`config.mk`:
```
export PLATFORM = asap7
export DESIGN_NAME = xi1_min_search
export DESIGN_NICKNAME = d
export VERILOG_FILES = /design/src/rtl/soml_pkg.sv /design/src/rtl/xi1_min_search_slicer.sv /design/src/rtl/xi1_min_search.sv
export SDC_FILE = /design/constraint.sdc
export NUM_CORES = 1
export LEC_CHECK = 0
export BUFFER_PORTS_ARGS = -buffer_cell BUFx4_ASAP7_75t_R
export CORE_MARGIN = 3
export CORE_UTILIZATION = 55
export CORNER = TC
export DETAILED_ROUTE_END_ITERATION = 6
export GPL_TIMING_DRIVEN = 0
export HOLD_SLACK_MARGIN = 15.0
export PLACE_DENSITY = 0.85
export SYNTH_ARGS = -nofsm -noshare
export SYNTH_HDL_FRONTEND = slang
export SYNTH_SLANG_ARGS = --single-unit
```
`constraint.sdc`:
```
# times in ps, capacitances in fF
create_clock -name clk -period 1110 [get_ports clk]
set_input_delay 222 -clock clk [delete_from_list [all_inputs] [get_ports clk]]
set_output_delay 222 -clock clk [all_outputs]
set_load 5 [all_outputs]
```
`src/rtl/soml_pkg.sv`:
```
`default_nettype none
// ============================================================================
//  Module      : soml_pkg
//  Description : Shared SOML decoder definitions: datapath defaults, PAM-4
//                slicing thresholds and levels (Q7.8), symbol encoding and
//                the min-search FSM state type.
//  Revision    : 1.0  initial release
// ============================================================================
package soml_pkg;

    // Datapath defaults for the xI1 stream (Q7.8, signed)
    localparam int DW_DEF   = 16;
    localparam int FRAC_DEF = 8;
    localparam int ERRW     = DW_DEF + 1;

    // Slicing thresholds in Q7.8
    localparam logic signed [ERRW-1:0] THR_NEG  = -17'sd512;
    localparam logic signed [ERRW-1:0] THR_ZERO =  17'sd0;
    localparam logic signed [ERRW-1:0] THR_POS  =  17'sd512;

    // PAM-4 reconstruction levels in Q7.8
    localparam logic signed [ERRW-1:0] LVL_M3 = -17'sd768;
    localparam logic signed [ERRW-1:0] LVL_M1 = -17'sd256;
    localparam logic signed [ERRW-1:0] LVL_P1 =  17'sd256;
    localparam logic signed [ERRW-1:0] LVL_P3 =  17'sd768;

    // Symbol encoding: 0=-3, 1=-1, 2=+1, 3=+3
    typedef enum logic [1:0] {
        SYM_M3 = 2'd0,
        SYM_M1 = 2'd1,
        SYM_P1 = 2'd2,
        SYM_P3 = 2'd3
    } pam4_sym_t;

    // Block-level control of the min search
    typedef enum logic [1:0] {
        ST_ACCEPT = 2'd0,
        ST_DRAIN  = 2'd1,
        ST_HOLD   = 2'd2
    } state_t;

endpackage : soml_pkg
`default_nettype wire

```
`src/rtl/xi1_min_search_slicer.sv`:
```
`default_nettype none
// ============================================================================
//  Module      : pam4_slicer
//  Description : Combinational hard slicer. Maps a Q7.8 sample to the nearest
//                PAM-4 level and returns the symbol and the signed slicing
//                error (sample minus level), one bit wider than the input.
//  Revision    : 1.0  initial release
// ============================================================================
module pam4_slicer
    import soml_pkg::*;
#(
    parameter int DW = DW_DEF
) (
    input  logic [DW-1:0]        in_xI1,
    output logic [1:0]           sym,
    output logic signed [DW:0]   err
);

    logic signed [DW:0] x_ext;
    logic signed [DW:0] level;

    // Sign-extend so the error cannot overflow for any input
    assign x_ext = $signed({in_xI1[DW-1], in_xI1});

    // Decide the nearest level; boundaries belong to the upper region
    always_comb begin
        sym   = SYM_P1;
        level = LVL_P1;
        if (x_ext < THR_NEG) begin
            sym   = SYM_M3;
            level = LVL_M3;
        end else if (x_ext < THR_ZERO) begin
            sym   = SYM_M1;
            level = LVL_M1;
        end else if (x_ext >= THR_POS) begin
            sym   = SYM_P3;
            level = LVL_P3;
        end
    end

    assign err = x_ext - level;

endmodule : pam4_slicer
`default_nettype wire

```
`src/rtl/xi1_min_search.sv`:
```
`default_nettype none
// ============================================================================
//  Module      : xi1_min_search
//  Description : Slices a block of NCAND xI1 candidates to PAM-4, squares the
//                slicing error and reports the lowest-error candidate (index,
//                symbol, error) once per block over a valid/ready handshake.
//                Pipeline: S1 slice/error, S2 square, S3 tracker update.
//  Revision    : 1.0  initial release
// ============================================================================
module xi1_min_search
    import soml_pkg::*;
#(
    parameter int DW    = DW_DEF,
    parameter int FRAC  = FRAC_DEF,
    parameter int NCAND = 16,
    parameter int IDXW  = 4
) (
    input  logic              clk,
    input  logic              rst,        // asynchronous, active-low
    input  logic              in_valid,
    output logic              in_ready,
    input  logic [DW-1:0]     in_xI1,
    output logic              out_valid,
    input  logic              out_ready,
    output logic [IDXW-1:0]   out_idx,
    output logic [1:0]        out_sym,
    output logic [31:0]       out_err
);

    localparam logic [IDXW-1:0] LAST_IDX = IDXW'(NCAND - 1);
    // Levels and thresholds come from the package and assume Q.8 scaling
    localparam int FRAC_CHK = FRAC;

    state_t state, state_nxt;

    logic [IDXW-1:0]    cnt;
    logic               accept;
    logic               last_in;

    logic [1:0]         slc_sym;
    logic signed [DW:0] slc_err;

    logic               s1_valid, s1_last;
    logic [IDXW-1:0]    s1_idx;
    logic [1:0]         s1_sym;
    logic signed [DW:0] s1_err;
    logic signed [31:0] s1_err_ext;

    logic               s2_valid, s2_last;
    logic [IDXW-1:0]    s2_idx;
    logic [1:0]         s2_sym;
    logic [31:0]        s2_sq;

    logic               s3_last;
    logic [IDXW-1:0]    trk_idx;
    logic [1:0]         trk_sym;
    logic [31:0]        trk_err;

    logic               load_out;

    assign in_ready  = (state == ST_ACCEPT);
    assign out_valid = (state == ST_HOLD);
    assign accept    = in_valid && in_ready;
    assign last_in   = (cnt == LAST_IDX) && (FRAC_CHK >= 0);
    assign load_out  = (state == ST_DRAIN) && s3_last;

    pam4_slicer #(
        .DW (DW)
    ) u_slicer (
        .in_xI1 (in_xI1),
        .sym    (slc_sym),
        .err    (slc_err)
    );

    // Arrival-order index of the next accepted candidate
    always_ff @(posedge clk or negedge rst) begin
        if (!rst) begin
            cnt <= '0;
        end else if ((state == ST_HOLD) && out_ready) begin
            cnt <= '0;
        end else if (accept) begin
            cnt <= last_in ? '0 : cnt + IDXW'(1);
        end
    end

    // S1: register slicer result with its index and end-of-block tag
    always_ff @(posedge clk or negedge rst) begin
        if (!rst) begin
            s1_valid <= 1'b0;
            s1_last  <= 1'b0;
            s1_idx   <= '0;
            s1_sym   <= '0;
            s1_err   <= '0;
        end else begin
            s1_valid <= accept;
            if (accept) begin
                s1_last <= last_in;
                s1_idx  <= cnt;
                s1_sym  <= slc_sym;
                s1_err  <= slc_err;
            end
        end
    end

    // |e| <= 33536 so the square stays below 2^31 and a 32-bit product is exact
    assign s1_err_ext = 32'(s1_err);

    // S2: square the error
    always_ff @(posedge clk or negedge rst) begin
        if (!rst) begin
            s2_valid <= 1'b0;
            s2_last  <= 1'b0;
            s2_idx   <= '0;
            s2_sym   <= '0;
            s2_sq    <= '0;
        end else begin
            s2_valid <= s1_valid;
            if (s1_valid) begin
                s2_last <= s1_last;
                s2_idx  <= s1_idx;
                s2_sym  <= s1_sym;
                s2_sq   <= s1_err_ext * s1_err_ext;
            end
        end
    end

    // S3: index 0 always seeds the tracker; strict less-than keeps the lowest index on ties
    always_ff @(posedge clk or negedge rst) begin
        if (!rst) begin
            s3_last <= 1'b0;
            trk_idx <= '0;
            trk_sym <= '0;
            trk_err <= '0;
        end else begin
            s3_last <= s2_valid && s2_last;
            if (s2_valid && ((s2_idx == '0) || (s2_sq < trk_err))) begin
                trk_idx <= s2_idx;
                trk_sym <= s2_sym;
                trk_err <= s2_sq;
            end
        end
    end

    // Result registers capture the tracker once the block's last update has landed
    always_ff @(posedge clk or negedge rst) begin
        if (!rst) begin
            out_idx <= '0;
            out_sym <= '0;
            out_err <= '0;
        end else if (load_out) begin
            out_idx <= trk_idx;
            out_sym <= trk_sym;
            out_err <= trk_err;
        end
    end

    // FSM state register
    always_ff @(posedge clk or negedge rst) begin
        if (!rst) begin
            state <= ST_ACCEPT;
        end else begin
            state <= state_nxt;
        end
    end

    // FSM next-state logic
    always_comb begin
        state_nxt = state;
        case (state)
            ST_ACCEPT: if (accept && last_in) state_nxt = ST_DRAIN;
            ST_DRAIN:  if (s3_last)           state_nxt = ST_HOLD;
            ST_HOLD:   if (out_ready)         state_nxt = ST_ACCEPT;
            default:                          state_nxt = ST_ACCEPT;
        endcase
    end

endmodule : xi1_min_search
`default_nettype wire

```
## After elaboration in Yosys (flattened, before gate mapping)

Cells that the tools add are included.
W data, S select, Z words.

- Add/subtract/negate cells: 2
- Multiply operators: 1
- $lt $le $gt $ge: 4
- Equal/unequal tests: 6
- Mux-type cells: 13
- Reductions and logical operators: 11

Operators with widths:

| cell | count |
|---|---|
| $mux W17 | 2 |
| $lt A32 B32 Y1 | 1 |
| $mul A17 B17 Y32 | 1 |
| $sub A16 B17 Y17 | 1 |
| $ge A16 B11 Y1 const B | 1 |
| $lt A16 B1 Y1 const B | 1 |
| $lt A16 B10 Y1 const B | 1 |
| $mux W4 | 3 |
| $mux W10 | 1 |
| $mux W2 | 5 |
| $logic_and A1 B1 Y1 | 6 |
| $pmux W2 S3 | 1 |
| $add A4 B1 Y4 const B | 1 |
| $eq A4 B4 Y1 const B | 1 |
| $logic_not A4 Y1 | 1 |
| $ne A2 B1 Y1 const B | 2 |
| $reduce_and A3 Y1 | 1 |
| $eq A2 B1 Y1 const B | 1 |
| $eq A2 B2 Y1 const B | 1 |
| $logic_not A2 Y1 | 1 |
| $ne A2 B2 Y1 const B | 1 |
| $reduce_bool A2 Y1 | 1 |
| $logic_or A1 B1 Y1 | 1 |
| $mux W1 | 1 |

- Flip-flop bits (word level): 148
- Input bits: 20
- Output and inout bits: 40

## Depth between registers and ports, before layout

Gate-level depths: netlist (run 1).

- Depth after elaboration: 5
- Depth in mapped cells: 26
- Depth with buffers taken out: 23

## By module

A second synthesis (run 1) with hierarchy kept.

- Cells, all modules: 1837
- Area, all modules: 235.000 sq um

By module, submodules not included:

| module | times used | cells an instance | area an instance (sq um) |
|---|---|---|---|
| xi1_min_search | 1 | 1784 | 229.722 |
| pam4_slicer | 1 | 53 | 5.278 |

## Worst setup path after synthesis (run 1)

OpenSTA, ideal clock, no wires.

- Path type: register to register
- Start point: register s1_err[15]
- End point: register s2_sq[30]
- Data arrival time: 918.2 ps
- Data required time: 1101.6 ps
- Setup slack: 183.4 ps
- Stages on the path, launching flop included: 26
- Buffers on the path: 3
- Cells stage by stage: DFFASRHQNx1 -> BUFx2 -> INVx1 -> BUFx2 -> BUFx2 -> NAND2x1 -> FAx1 -> FAx1 -> INVx1 -> FAx1 -> INVx1 -> FAx1 -> INVx1 -> FAx1 -> INVx1 -> FAx1 -> OA22x2 -> AO21x1 -> MAJx2 -> MAJx2 -> OAI21x1 -> AO32x1 -> AO21x1 -> AO21x1 -> XNOR2x2 -> OA21x2

- Cells in the longest elaborated chain, start to end: 1

RTL lines:

| element | RTL line | source |
|---|---|---|
| start, declared | xi1_min_search.sv:46 | `logic signed [DW:0] s1_err;` |
| start signal, assigned | xi1_min_search.sv:100 | `s1_err <= slc_err;` |
| $mul A17 B17 Y32 | xi1_min_search.sv:122 | `s2_sq <= s1_err_ext * s1_err_ext;` |
| end signal, assigned | xi1_min_search.sv:122 |  |
| end, declared | xi1_min_search.sv:52 | `logic [31:0] s2_sq;` |

Every way passes these cells.
A chain may end at the register's enable or synchronous reset.

## Worst setup path after layout (run 1)

Ends and elaborated chain as after synthesis.

==> out/results.tsv, run 1 <==
stage	metric	value	unit
place	dpl hpwl	4590	µm
synthesis	Post-synth top flop	DFFASRHQNx1	
synthesis	synth unique cells	49	
cts	Post-CTS Hold Fix Bufs	0	
cts	Clock Root Buffer	BUFx8	
grt	GR Util All Layers	8.72	%
place	routability congestion estimate	0.664	
final_layout	Final Util	62.2	%
cts	CTS sink cnt	144	
final_layout	final cell count without fillers	2483	
floorplanning	starting density of the core	56.4	%
detailed_routing	vias per cell	7.48	
detailed_routing	DR vias	18600	
critical_path	Worst EP arrival	1110	ps
outcome	outcome	finished clean	
synthesis	top cell type by total area after synthesis	DFFASRHQNx1	
flow_run	max cap viols	0	
final_layout	ANT cells	0	
critical_path	R2R depth	25	
timing	Max Clock Freq	967	MHz
timing	Fin Setup TNS	0	ps
critical_path	Worst Setup Start Kind	flop	
worst_hold_path	Min-Delay Path Class	flop to flop	
cts	Clk pin slew, worst setup/hold paths	14	ps
final_layout	area grow syn2layout	10.1	%
timing	Slew Limit Headroom	48.9	%
synthesis	area of the mapped netlist	255	µm²
synthesis	Synth top area share	21.4	%
final_layout	fin nets	2504	
synthesis	post-synthesis xor/xnor area fraction	13.7	%
cts	Post-CTS Setup Repair Bufs	0	
synthesis	area share of fa/ha/maj cells after synthesis	17.8	%
synthesis	sequential area share after synthesis	21.4	%
grt	first-pass GRT wire length	8790	µm
critical_path	Worst Path Max Fanout	10	
synthesis	Synth Register Bits	144	
final_layout	commonest non-fill, non-tap cell in the layout	INVx1	
power	leak pwr	0.292	µW
detailed_routing	drt total wl	5560	µm
critical_path	CP max stage cell	FAx1	
critical_path	crit path buf inv count	7	
grt	largest net degree at the start of global routing	59	
place	IO Port Bufs	58	
critical_path	crit path kind	flop to flop	
timing	RSZ-0062 raised after global routing	false	
synthesis	Mapped Cells	2092	
timing	Setup violations, final	0	
cts	H-tree depth	4	
detailed_routing	DRT antenna net count	0	
synthesis	Syn. warnings	1	
detailed_routing	Detailed Route Iter0 Violations	482	
power	IR Drop Worst-Case VDD	1.93	mV
timing	post-layout min period	1034	ps
cts	number of CTS-inserted buffers	17	
cts	TritonCTS clock tree	done	
synthesis	synthesized area per cell	0.122	µm²
final_layout	share of layout cells above drive strength 1	33.5	%
detailed_routing	M3 routed WL	2890	µm
timing	slew of the pin with the lowest slew margin	163	ps
floorplanning	overall die width	27.6	µm
floorplanning	DIE AREA	759	µm²
detailed_routing	drt pass-1 iters	5	
final_layout	filler cell count in the final layout	2072	
grt	vias in the first global route	17200	
timing	Slew Viols, Final	0	
floorplanning	io pins	60	
detailed_routing	# DRC	0	
critical_path	CP most frequent cell	FAx1	
synthesis	post-synthesis compound-gate area fraction	15.1	%
timing	Worst Skew	11.0	ps
synthesis	Simple-Gate Fraction of Synth Area	21.1	%
floorplanning	core area	453	µm²
synthesis	largest family of logic cells by synthesized area	simple AND/OR/NAND/NOR gates	
timing	endpoints failing hold	0	
critical_path	Slowest Stage Delay on Critical Path	127	ps
power	Cell Pwr Density	1080	nW/µm²
synthesis	Post-synth ARST share	100	%
cts	worst-skew pair later-pin latency	86	ps
floorplanning	row cnt	78	
timing	Min Hold Slack	59.5	ps
detailed_routing	Routed M2 length	1790	µm
critical_path	CP endpoint kind	flop	
timing	Final Cycle Share	93.2	%
cts	CTS max path bufs	2	
worst_hold_path	Min-Delay Path Depth	1	
detailed_routing	drt wl/cell	2.24	µm
detailed_routing	M4 wire length	707	µm
critical_path	CP top delay family	adder cells	
place	placed insts	2451	
floorplanning	DIE HEIGHT	27.6	µm
critical_path	CP Depth	25	
critical_path	Critical Path RT	1185	ps
cts	Resized Gates After CTS	0	
grt	GRT overflow	0	
synthesis	ranking of synthesized cells by area	DFFASRHQNx1 21%, FAx1 14%, XNOR2x2 8.2%	
final_layout	commonest cells after routing, fill and taps aside	414 x INVx1, 170 x FAx1, 144 x DFFASRHQNx1, 144 x TIEHIx1, 130 x XNOR2x2	
[per-stage QoR]
step | area, µm² | worst slack (ps) | total power (µW)
floorplan | 262 | 183 | 96.7
global placement | 272 | 92.8 | 102
detailed placement | 273 | 78.0 | 103
CTS | 281 | 71.5 | 303
global route | 281 | 31.3 | 310
finish | 281 | 75.7 | 303
[registers in the layout, summed over array words and instances (netlist names)]
signal / flops
out_err: 31
s2_sq: 31
trk_err: 31
s1_err: 16
cnt: 4
out_idx: 4
s1_idx: 4
s2_idx: 4
trk_idx: 4
out_sym: 2
s1_sym: 2
s2_sym: 2
state: 2
trk_sym: 2
s1_last: 1
s1_valid: 1
s2_last: 1
s2_valid: 1
s3_last: 1
[cell families after synthesis]
kind of cell | after synthesis
simple gates | 600
fa+ha+maj | 253
buf+inv | 542
other cells | 2
compound gates | 334
xor+xnor | 217
flops | 144
[routing by layer]
layer / track usage, % / vias to the layer above / part of all wire (%)
M7: 0 / - / 0.054
M5: 1.96 / 12 / 2.9
M6: 0 / 6 / 0.090
M4: 2.17 / 150 / 13
M1: - / 6551 / -
M2: 19.1 / 10300 / 32
M3: 18.9 / 1547 / 52
[final timing paths]
| kind | from | endpoint | slack [ps] |
|---|---|---|---|
| worst max-delay path | s1_err[15] | s2_sq[30] | 76 |
| max in group asynchronous | rst | s1_err[7] | 830 |
| worst min register to register | s2_last | s3_last | 59 |
| worst min-delay path | s2_last | s3_last | 59 |
| min in group asynchronous | rst | out_err[21] | 152 |
| worst max register to register | s1_err[15] | s2_sq[30] | 76 |
[cells in the mapped netlist, types with 2 or more instances]
| cell | instances |
|---|---|
| NOR2x1 | 119 |
| AOI221x1 | 3 |
| OR4x1 | 49 |
| AND3x1 | 123 |
| NAND2x1 | 94 |
| OAI22x1 | 4 |
| BUFx2 | 119 |
| AND2x2 | 91 |
| FAx1 | 170 |
| AO221x1 | 11 |
| NAND3x1 | 3 |
| MAJx2 | 83 |
| OA21x2 | 82 |
| OA33x2 | 4 |
| OA211x2 | 17 |
| DFFASRHQNx1 | 144 |
| XNOR2x1 | 4 |
| OA31x2 | 3 |
| BUFx6f | 3 |
| AND4x1 | 8 |
| OA22x2 | 4 |
| OAI21x1 | 15 |
| AO21x1 | 111 |
| XOR2x2 | 81 |
| AOI21x1 | 19 |
| OR2x2 | 54 |
| INVx1 | 414 |
| AO32x1 | 4 |
| AOI211x1 | 37 |
| XNOR2x2 | 130 |
| OR3x1 | 53 |
| AOI22x1 | 5 |
| AO22x1 | 9 |
| OR2x6 | 2 |
| INVx2 | 3 |
| NOR2x2 | 2 |
| AO211x2 | 2 |
| XOR2x1 | 2 |
[power breakdown]
part,internal (µW),switching [µW]
Clock,120,81.2
Sequential,86.8,0.320
Combinational,4.86,9.09
[layout make-up]
type | count | area, µm² | share of cell area [%]
sequential | 144 | 54.6 | 19.4
clock inverter | 12 | 2.39 | 0.850
timing repair buffer | 60 | 6.79 | 2.42
inverter | 418 | 18.4 | 6.54
tap | 156 | 4.55 | 1.62
clock buffer | 20 | 5.89 | 2.09
buffer | 124 | 9.32 | 3.31
multi-input combinational | 1404 | 173 | 61.5
tie | 145 | 6.34 | 2.25
No activity file was read; power rests on OpenSTA's default activity.
==> run 2: changes to the inputs <==
--- a/config.mk
+++ b/config.mk
@@ -11,2 +11,3 @@
 export CORNER = TC
+export CTS_BUF_LIST = BUFx4_ASAP7_75t_R BUFx8_ASAP7_75t_R BUFx16f_ASAP7_75t_R
 export DETAILED_ROUTE_END_ITERATION = 6
==> constraint.sdc (replaced) <==
# times in ps, capacitances in fF
create_clock -name clk -period 1110 [get_ports clk]
set_input_delay 55.5 -clock clk [delete_from_list [all_inputs] [get_ports clk]]
set_output_delay 55.5 -clock clk [all_outputs]
set_load 5 [all_outputs]
==> run 2 against run 1 <==
Net effect:
- wire length down 0.11%
- die area unchanged
- clock power down 3%
- maximum frequency about the same
- cell count up 0.24%
- utilization about the same
==> out/results.tsv, run 2 (synthesis gave the netlist of run 1 again) <==
stage	metric	value	unit
outcome	outcome	finished clean	
critical_path	CP max stage cell	FAx1	
detailed_routing	drt wl/cell	2.23	µm
power	IR Drop Worst-Case VDD	1.92	mV
place	Post-DP Area	273	µm²
critical_path	CP most frequent cell	FAx1	
worst_hold_path	Min-Delay Path Class	input pin to flop	
floorplanning	DIE HEIGHT	27.6	µm
final_layout	filler cell count in the final layout	2065	
timing	RSZ-0062 raised after global routing	false	
floorplanning	starting density of the core	56.4	%
place	DP Worst Slack	78.0	ps
detailed_routing	drt pass-1 iters	6	
critical_path	crit path buf inv count	7	
timing	Slew Limit Headroom	48.9	%
floorplanning	io pins	60	
floorplanning	core area	453	µm²
timing	Final Cycle Share	93.1	%
cts	Clock Root Buffer	BUFx8	
grt	GRT overflow	0	
flow_run	max cap viols	0	
timing	Setup violations, final	0	
cts	Resized Gates After CTS	0	
floorplanning	DIE AREA	759	µm²
critical_path	Worst EP arrival	1110	ps
critical_path	Worst R2R End	s2_sq[30]	
critical_path	CP endpoint kind	flop	
power	leak pwr	0.292	µW
cts	number of CTS-inserted buffers	17	
floorplanning	row cnt	78	
place	IO Port Bufs	58	
cts	Clk pin slew, worst setup/hold paths	14	ps
detailed_routing	# DRC	0	
cts	Post-CTS Setup Repair Bufs	0	
detailed_routing	vias per cell	7.45	
final_layout	Final Cell Area	281	µm²
worst_hold_path	Min-Delay Path Depth	3	
timing	slew of the pin with the lowest slew margin	163	ps
timing	Worst Skew	11.8	ps
critical_path	CP top delay family	adder cells	
timing	Max Clock Freq	968	MHz
detailed_routing	DRT antenna net count	0	
worst_hold_path	Worst Hold End	s1_err[3]	
cts	CTS sink cnt	144	
cts	H-tree depth	4	
final_layout	share of layout cells above drive strength 1	33.6	%
timing	endpoints failing hold	0	
final_layout	fin nets	2510	
critical_path	Worst Path Max Fanout	10	
power	Cell Pwr Density	1050	nW/µm²
critical_path	Critical Path RT	1187	ps
timing	Slew Viols, Final	0	
cts	CTS max path bufs	2	
critical_path	Worst Setup Start Kind	flop	
grt	GR Util All Layers	8.74	%
critical_path	Critical path origin	s1_err[15]	
final_layout	commonest cells after routing, fill and taps aside	414 x INVx1, 170 x FAx1, 144 x DFFASRHQNx1, 144 x TIEHIx1, 130 x XNOR2x2	
worst_hold_path	min-delay src	in_xI1[3]	
grt	vias in the first global route	17300	
detailed_routing	Detailed Route Iter0 Violations	517	
critical_path	worst r2r src	s1_err[15]	
timing	Final WS setup	76.6	ps
detailed_routing	drt total wl	5560	µm
final_layout	ANT cells	0	
final_layout	area grow syn2layout	10.2	%
final_layout	top flop regs	out_err (31), s2_sq (31), trk_err (31)	
critical_path	Slowest Stage Delay on Critical Path	127	ps
floorplanning	overall die width	27.6	µm
place	routability congestion estimate	0.664	
critical_path	worst reg-to-reg setup slack	77	ps
grt	first-pass GRT wire length	8810	µm
final_layout	Final Util	62.2	%
timing	Fin Setup TNS	0	ps
timing	post-layout min period	1033	ps
final_layout	commonest non-fill, non-tap cell in the layout	INVx1	
cts	worst-skew pair later-pin latency	88	ps
critical_path	R2R depth	25	
cts	TritonCTS clock tree	done	
cts	Post-CTS Hold Fix Bufs	5	
detailed_routing	DR vias	18500	
place	dpl hpwl	4590	µm
critical_path	crit path kind	flop to flop	
grt	largest net degree at the start of global routing	59	
run 2: cell types whose count changed in the layout (fill, tap and decap cells not counted):
| cell | previous run | this run |
|---|---|---|
| BUFx2 | 119 | 125 |
| BUFx10 | 2 | 0 |
| INVx2 | 3 | 5 |
run 2: routing by layer:
metal | global-route usage [%] | vias up | share of wire, % | routed length [µm]
M6 | 0 | 0 | 0.11 | 6
M1 | - | 6563 | - | -
M3 | 18.9 | 1546 | 52 | 2870
M2 | 19.2 | 10300 | 32 | 1790
M7 | 0 | - | 0 | 0
M5 | 1.97 | 4 | 3.1 | 175
M4 | 2.18 | 163 | 13 | 717
run 2: cell type report:
type | instances | area (µm²) | share of cell area (%)
Buffer | 124 | 9.32 | 3.31
Clock buffer | 18 | 5.48 | 1.95
Clock inverter | 14 | 2.51 | 0.891
Inverter | 418 | 18.4 | 6.54
Multi-Input combinational cell | 1404 | 173 | 61.5
Sequential cell | 144 | 54.6 | 19.4
Tap cell | 156 | 4.55 | 1.62
Tie cell | 145 | 6.34 | 2.25
Timing Repair Buffer | 66 | 7.23 | 2.57
run 2: power breakdown:
group	internal, µW	leakage [µW]	switching, µW
sequential	86.8	0.0209	0.318
clock	113	0.0105	80.7
combinational	5.12	0.260	9.17
total	205	0.292	90.2
run 2: worst max-delay path by stage:
stage | end | depth (start not counted)
6_report | s2_sq[30] | 25
3_5_place_dp | s2_sq[30] | 25
3_3_place_gp | s2_sq[30] | 25
4_1_cts | s2_sq[30] | 25
5_1_grt | s2_sq[30] | 25
2_1_floorplan | s2_sq[30] | 25
run 2: per-stage QoR:
stage | hold WS [ps] | total power [µW] | instances
after floorplan | 34.3 | 96.7 | 2235
after global placement | 58.7 | 102 | 2449
after detailed placement | 59.5 | 103 | 2451
after CTS | 15.4 | 297 | 2488
after global routing | 16.7 | 303 | 2489
final | 21.4 | 296 | 2489
run 2: tightest hold or removal path, cell delays in order:
cell    delay [ps]
BUFx4           21
AND2x2          19
AO21x1          17
==> run 3: changes to the inputs <==
- CTS_BUF_LIST: BUFx4_ASAP7_75t_R BUFx8_ASAP7_75t_R BUFx16f_ASAP7_75t_R -> unset
==> run 3 against run 2 <==
Net effect:
- sequential cell count unchanged
- clock skew down 0.20 ps
- register-to-register slack worse by 3 ps
==> out/results.tsv, run 3 (synthesis gave the netlist of run 1 again) <==
stage	metric	value	unit
outcome	outcome	finished clean	
power	Sw Ratio	29.9	%
floorplanning	core area	453	µm²
cts	Post-CTS Setup Repair Bufs	0	
final_layout	commonest non-fill, non-tap cell in the layout	INVx1	
final_layout	top flop regs	out_err (31), s2_sq (31), trk_err (31)	
critical_path	CP endpoint kind	flop	
detailed_routing	# DRC	0	
cts	H-tree depth	4	
power	leak pwr	0.292	µW
floorplanning	overall die width	27.6	µm
grt	first-pass GRT wire length	8810	µm
final_layout	area grow syn2layout	10.3	%
floorplanning	DIE AREA	759	µm²
final_layout	ANT cells	0	
place	Post-DP Area	273	µm²
detailed_routing	DR vias	18600	
worst_hold_path	Min-Delay Path Depth	3	
timing	post-layout min period	1037	ps
power	Power Total	303	µW
power	Switch Pwr	90.6	µW
detailed_routing	drt wl/cell	2.24	µm
cts	number of CTS-inserted buffers	17	
grt	largest net degree at the start of global routing	59	
timing	endpoints failing hold	0	
place	IO Port Bufs	58	
detailed_routing	M4 wire length	735	µm
timing	Fin Setup TNS	0	ps
timing	Setup violations, final	0	
detailed_routing	drt pass-1 iters	6	
timing	Min Hold Slack	20.4	ps
cts	CTS max path bufs	2	
critical_path	Worst Path Max Fanout	10	
final_layout	commonest cells after routing, fill and taps aside	414 x INVx1, 170 x FAx1, 144 x DFFASRHQNx1, 144 x TIEHIx1, 130 x XNOR2x2	
flow_run	max cap viols	0	
timing	Max Clock Freq	965	MHz
final_layout	Final Util	62.3	%
grt	GRT overflow	0	
power	internal power	212	µW
detailed_routing	DRT antenna net count	0	
critical_path	Worst Setup Start Kind	flop	
cts	Clock Root Buffer	BUFx8	
floorplanning	io pins	60	
floorplanning	DIE HEIGHT	27.6	µm
cts	CTS sink cnt	144	
grt	GR Util All Layers	8.74	%
place	routability congestion estimate	0.664	
timing	Slew Limit Headroom	48.9	%
final_layout	filler cell count in the final layout	2067	
critical_path	Critical Path RT	1186	ps
power	Cell Pwr Density	1080	nW/µm²
detailed_routing	Routed M2 length	1770	µm
timing	Final Cycle Share	93.4	%
timing	RSZ-0062 raised after global routing	false	
floorplanning	starting density of the core	56.4	%
grt	vias in the first global route	17300	
floorplanning	row cnt	78	
timing	slew of the pin with the lowest slew margin	163	ps
timing	Worst Skew	11.6	ps
place	dpl hpwl	4590	µm
cts	worst-skew pair later-pin latency	87	ps
critical_path	R2R depth	25	
critical_path	Worst EP arrival	1112	ps
timing	Slew Viols, Final	0	
final_layout	fin nets	2510	
final_layout	share of layout cells above drive strength 1	33.6	%
power	Logic pwr share	4.8	%
cts	Clk pin slew, worst setup/hold paths	14	ps
power	Seq pwr share	28.8	%
critical_path	crit path kind	flop to flop	
detailed_routing	Detailed Route Iter0 Violations	493	
worst_hold_path	Min-Delay Path Class	input pin to flop	
detailed_routing	vias per cell	7.46	
cts	TritonCTS clock tree	done	
detailed_routing	drt total wl	5560	µm
power	clock network power share	66.4	%
final_layout	Final Cell Area	282	µm²
detailed_routing	M3 routed WL	2880	µm
detailed_routing	top layer used by detailed routing	M6	
power	IR Drop Worst-Case VDD	1.92	mV
==> run 3: final cells by class <==
type	instances	area, µm²	area share, %
buffer	124	9.32	3.31
clock buffer	20	5.89	2.09
clock inverter	12	2.39	0.849
inverter	418	18.4	6.53
multi-input combinational	1404	173	61.4
sequential	144	54.6	19.4
tap	156	4.55	1.61
tie	145	6.34	2.25
timing repair buffer	66	7.23	2.57
==> run 3: worst paths after layout <==
kind	end	start	slack [ps]
worst max-delay path	s2_sq[30]	s1_err[15]	73
worst min-delay path	s1_err[3]	in_xI1[3]	20
worst max register to register	s2_sq[30]	s1_err[15]	73
worst min register to register	s3_last	s2_last	58
max in group asynchronous	s1_err[7]	rst	970
min in group asynchronous	s2_sq[23]	rst	29
==> run 3: repair_timing <==
item	in CTS	in global routing
hold buffers	5	1
hold endpoints to repair	42	3
gates resized for setup	0	0
==> run 3: stage by stage <==
step	instances	worst slack, ps
after global placement	2449	92.8
final	2489	73.5
after global routing	2489	31.3
after CTS	2488	71.5
after floorplan	2235	183
after detailed placement	2451	78.0
==> run 3: critical path: stages, from the launching register on <==
cell and delay [ps]:
DFFASRHQNx1 90, BUFx2 52, INVx1 18, BUFx2 36, BUFx2 49, AND2x2 34
FAx1 63, XOR2x2 46, XNOR2x2 37, FAx1 22, INVx1 21, FAx1 45
INVx1 20, FAx1 44, INVx1 21, FAx1 127, OA22x2 60, AO21x1 25
MAJx2 29, MAJx2 30, OAI21x1 11, AO32x1 35, AO21x1 28, AO21x1 22
XNOR2x2 37, OA21x2 24
==> run 3: power groups by stage <==
stage	clock, µW	combinational [µW]	sequential, µW
floorplan	0	7.58	89.1
global route	207	15.6	87.1
detailed placement	0	14.0	89.2
global placement	0	12.8	89.2
CTS	202	14.3	87.2
finish	201	14.6	87.2
==> run 3: layer usage <==
metal  vias to the layer above  GRT usage (%)
M2                       10300           19.2
M4                         161           2.17
M5                           6           1.95
M3                        1563           18.9
M7                           -              0
M6                           0              0
M1                        6562              -
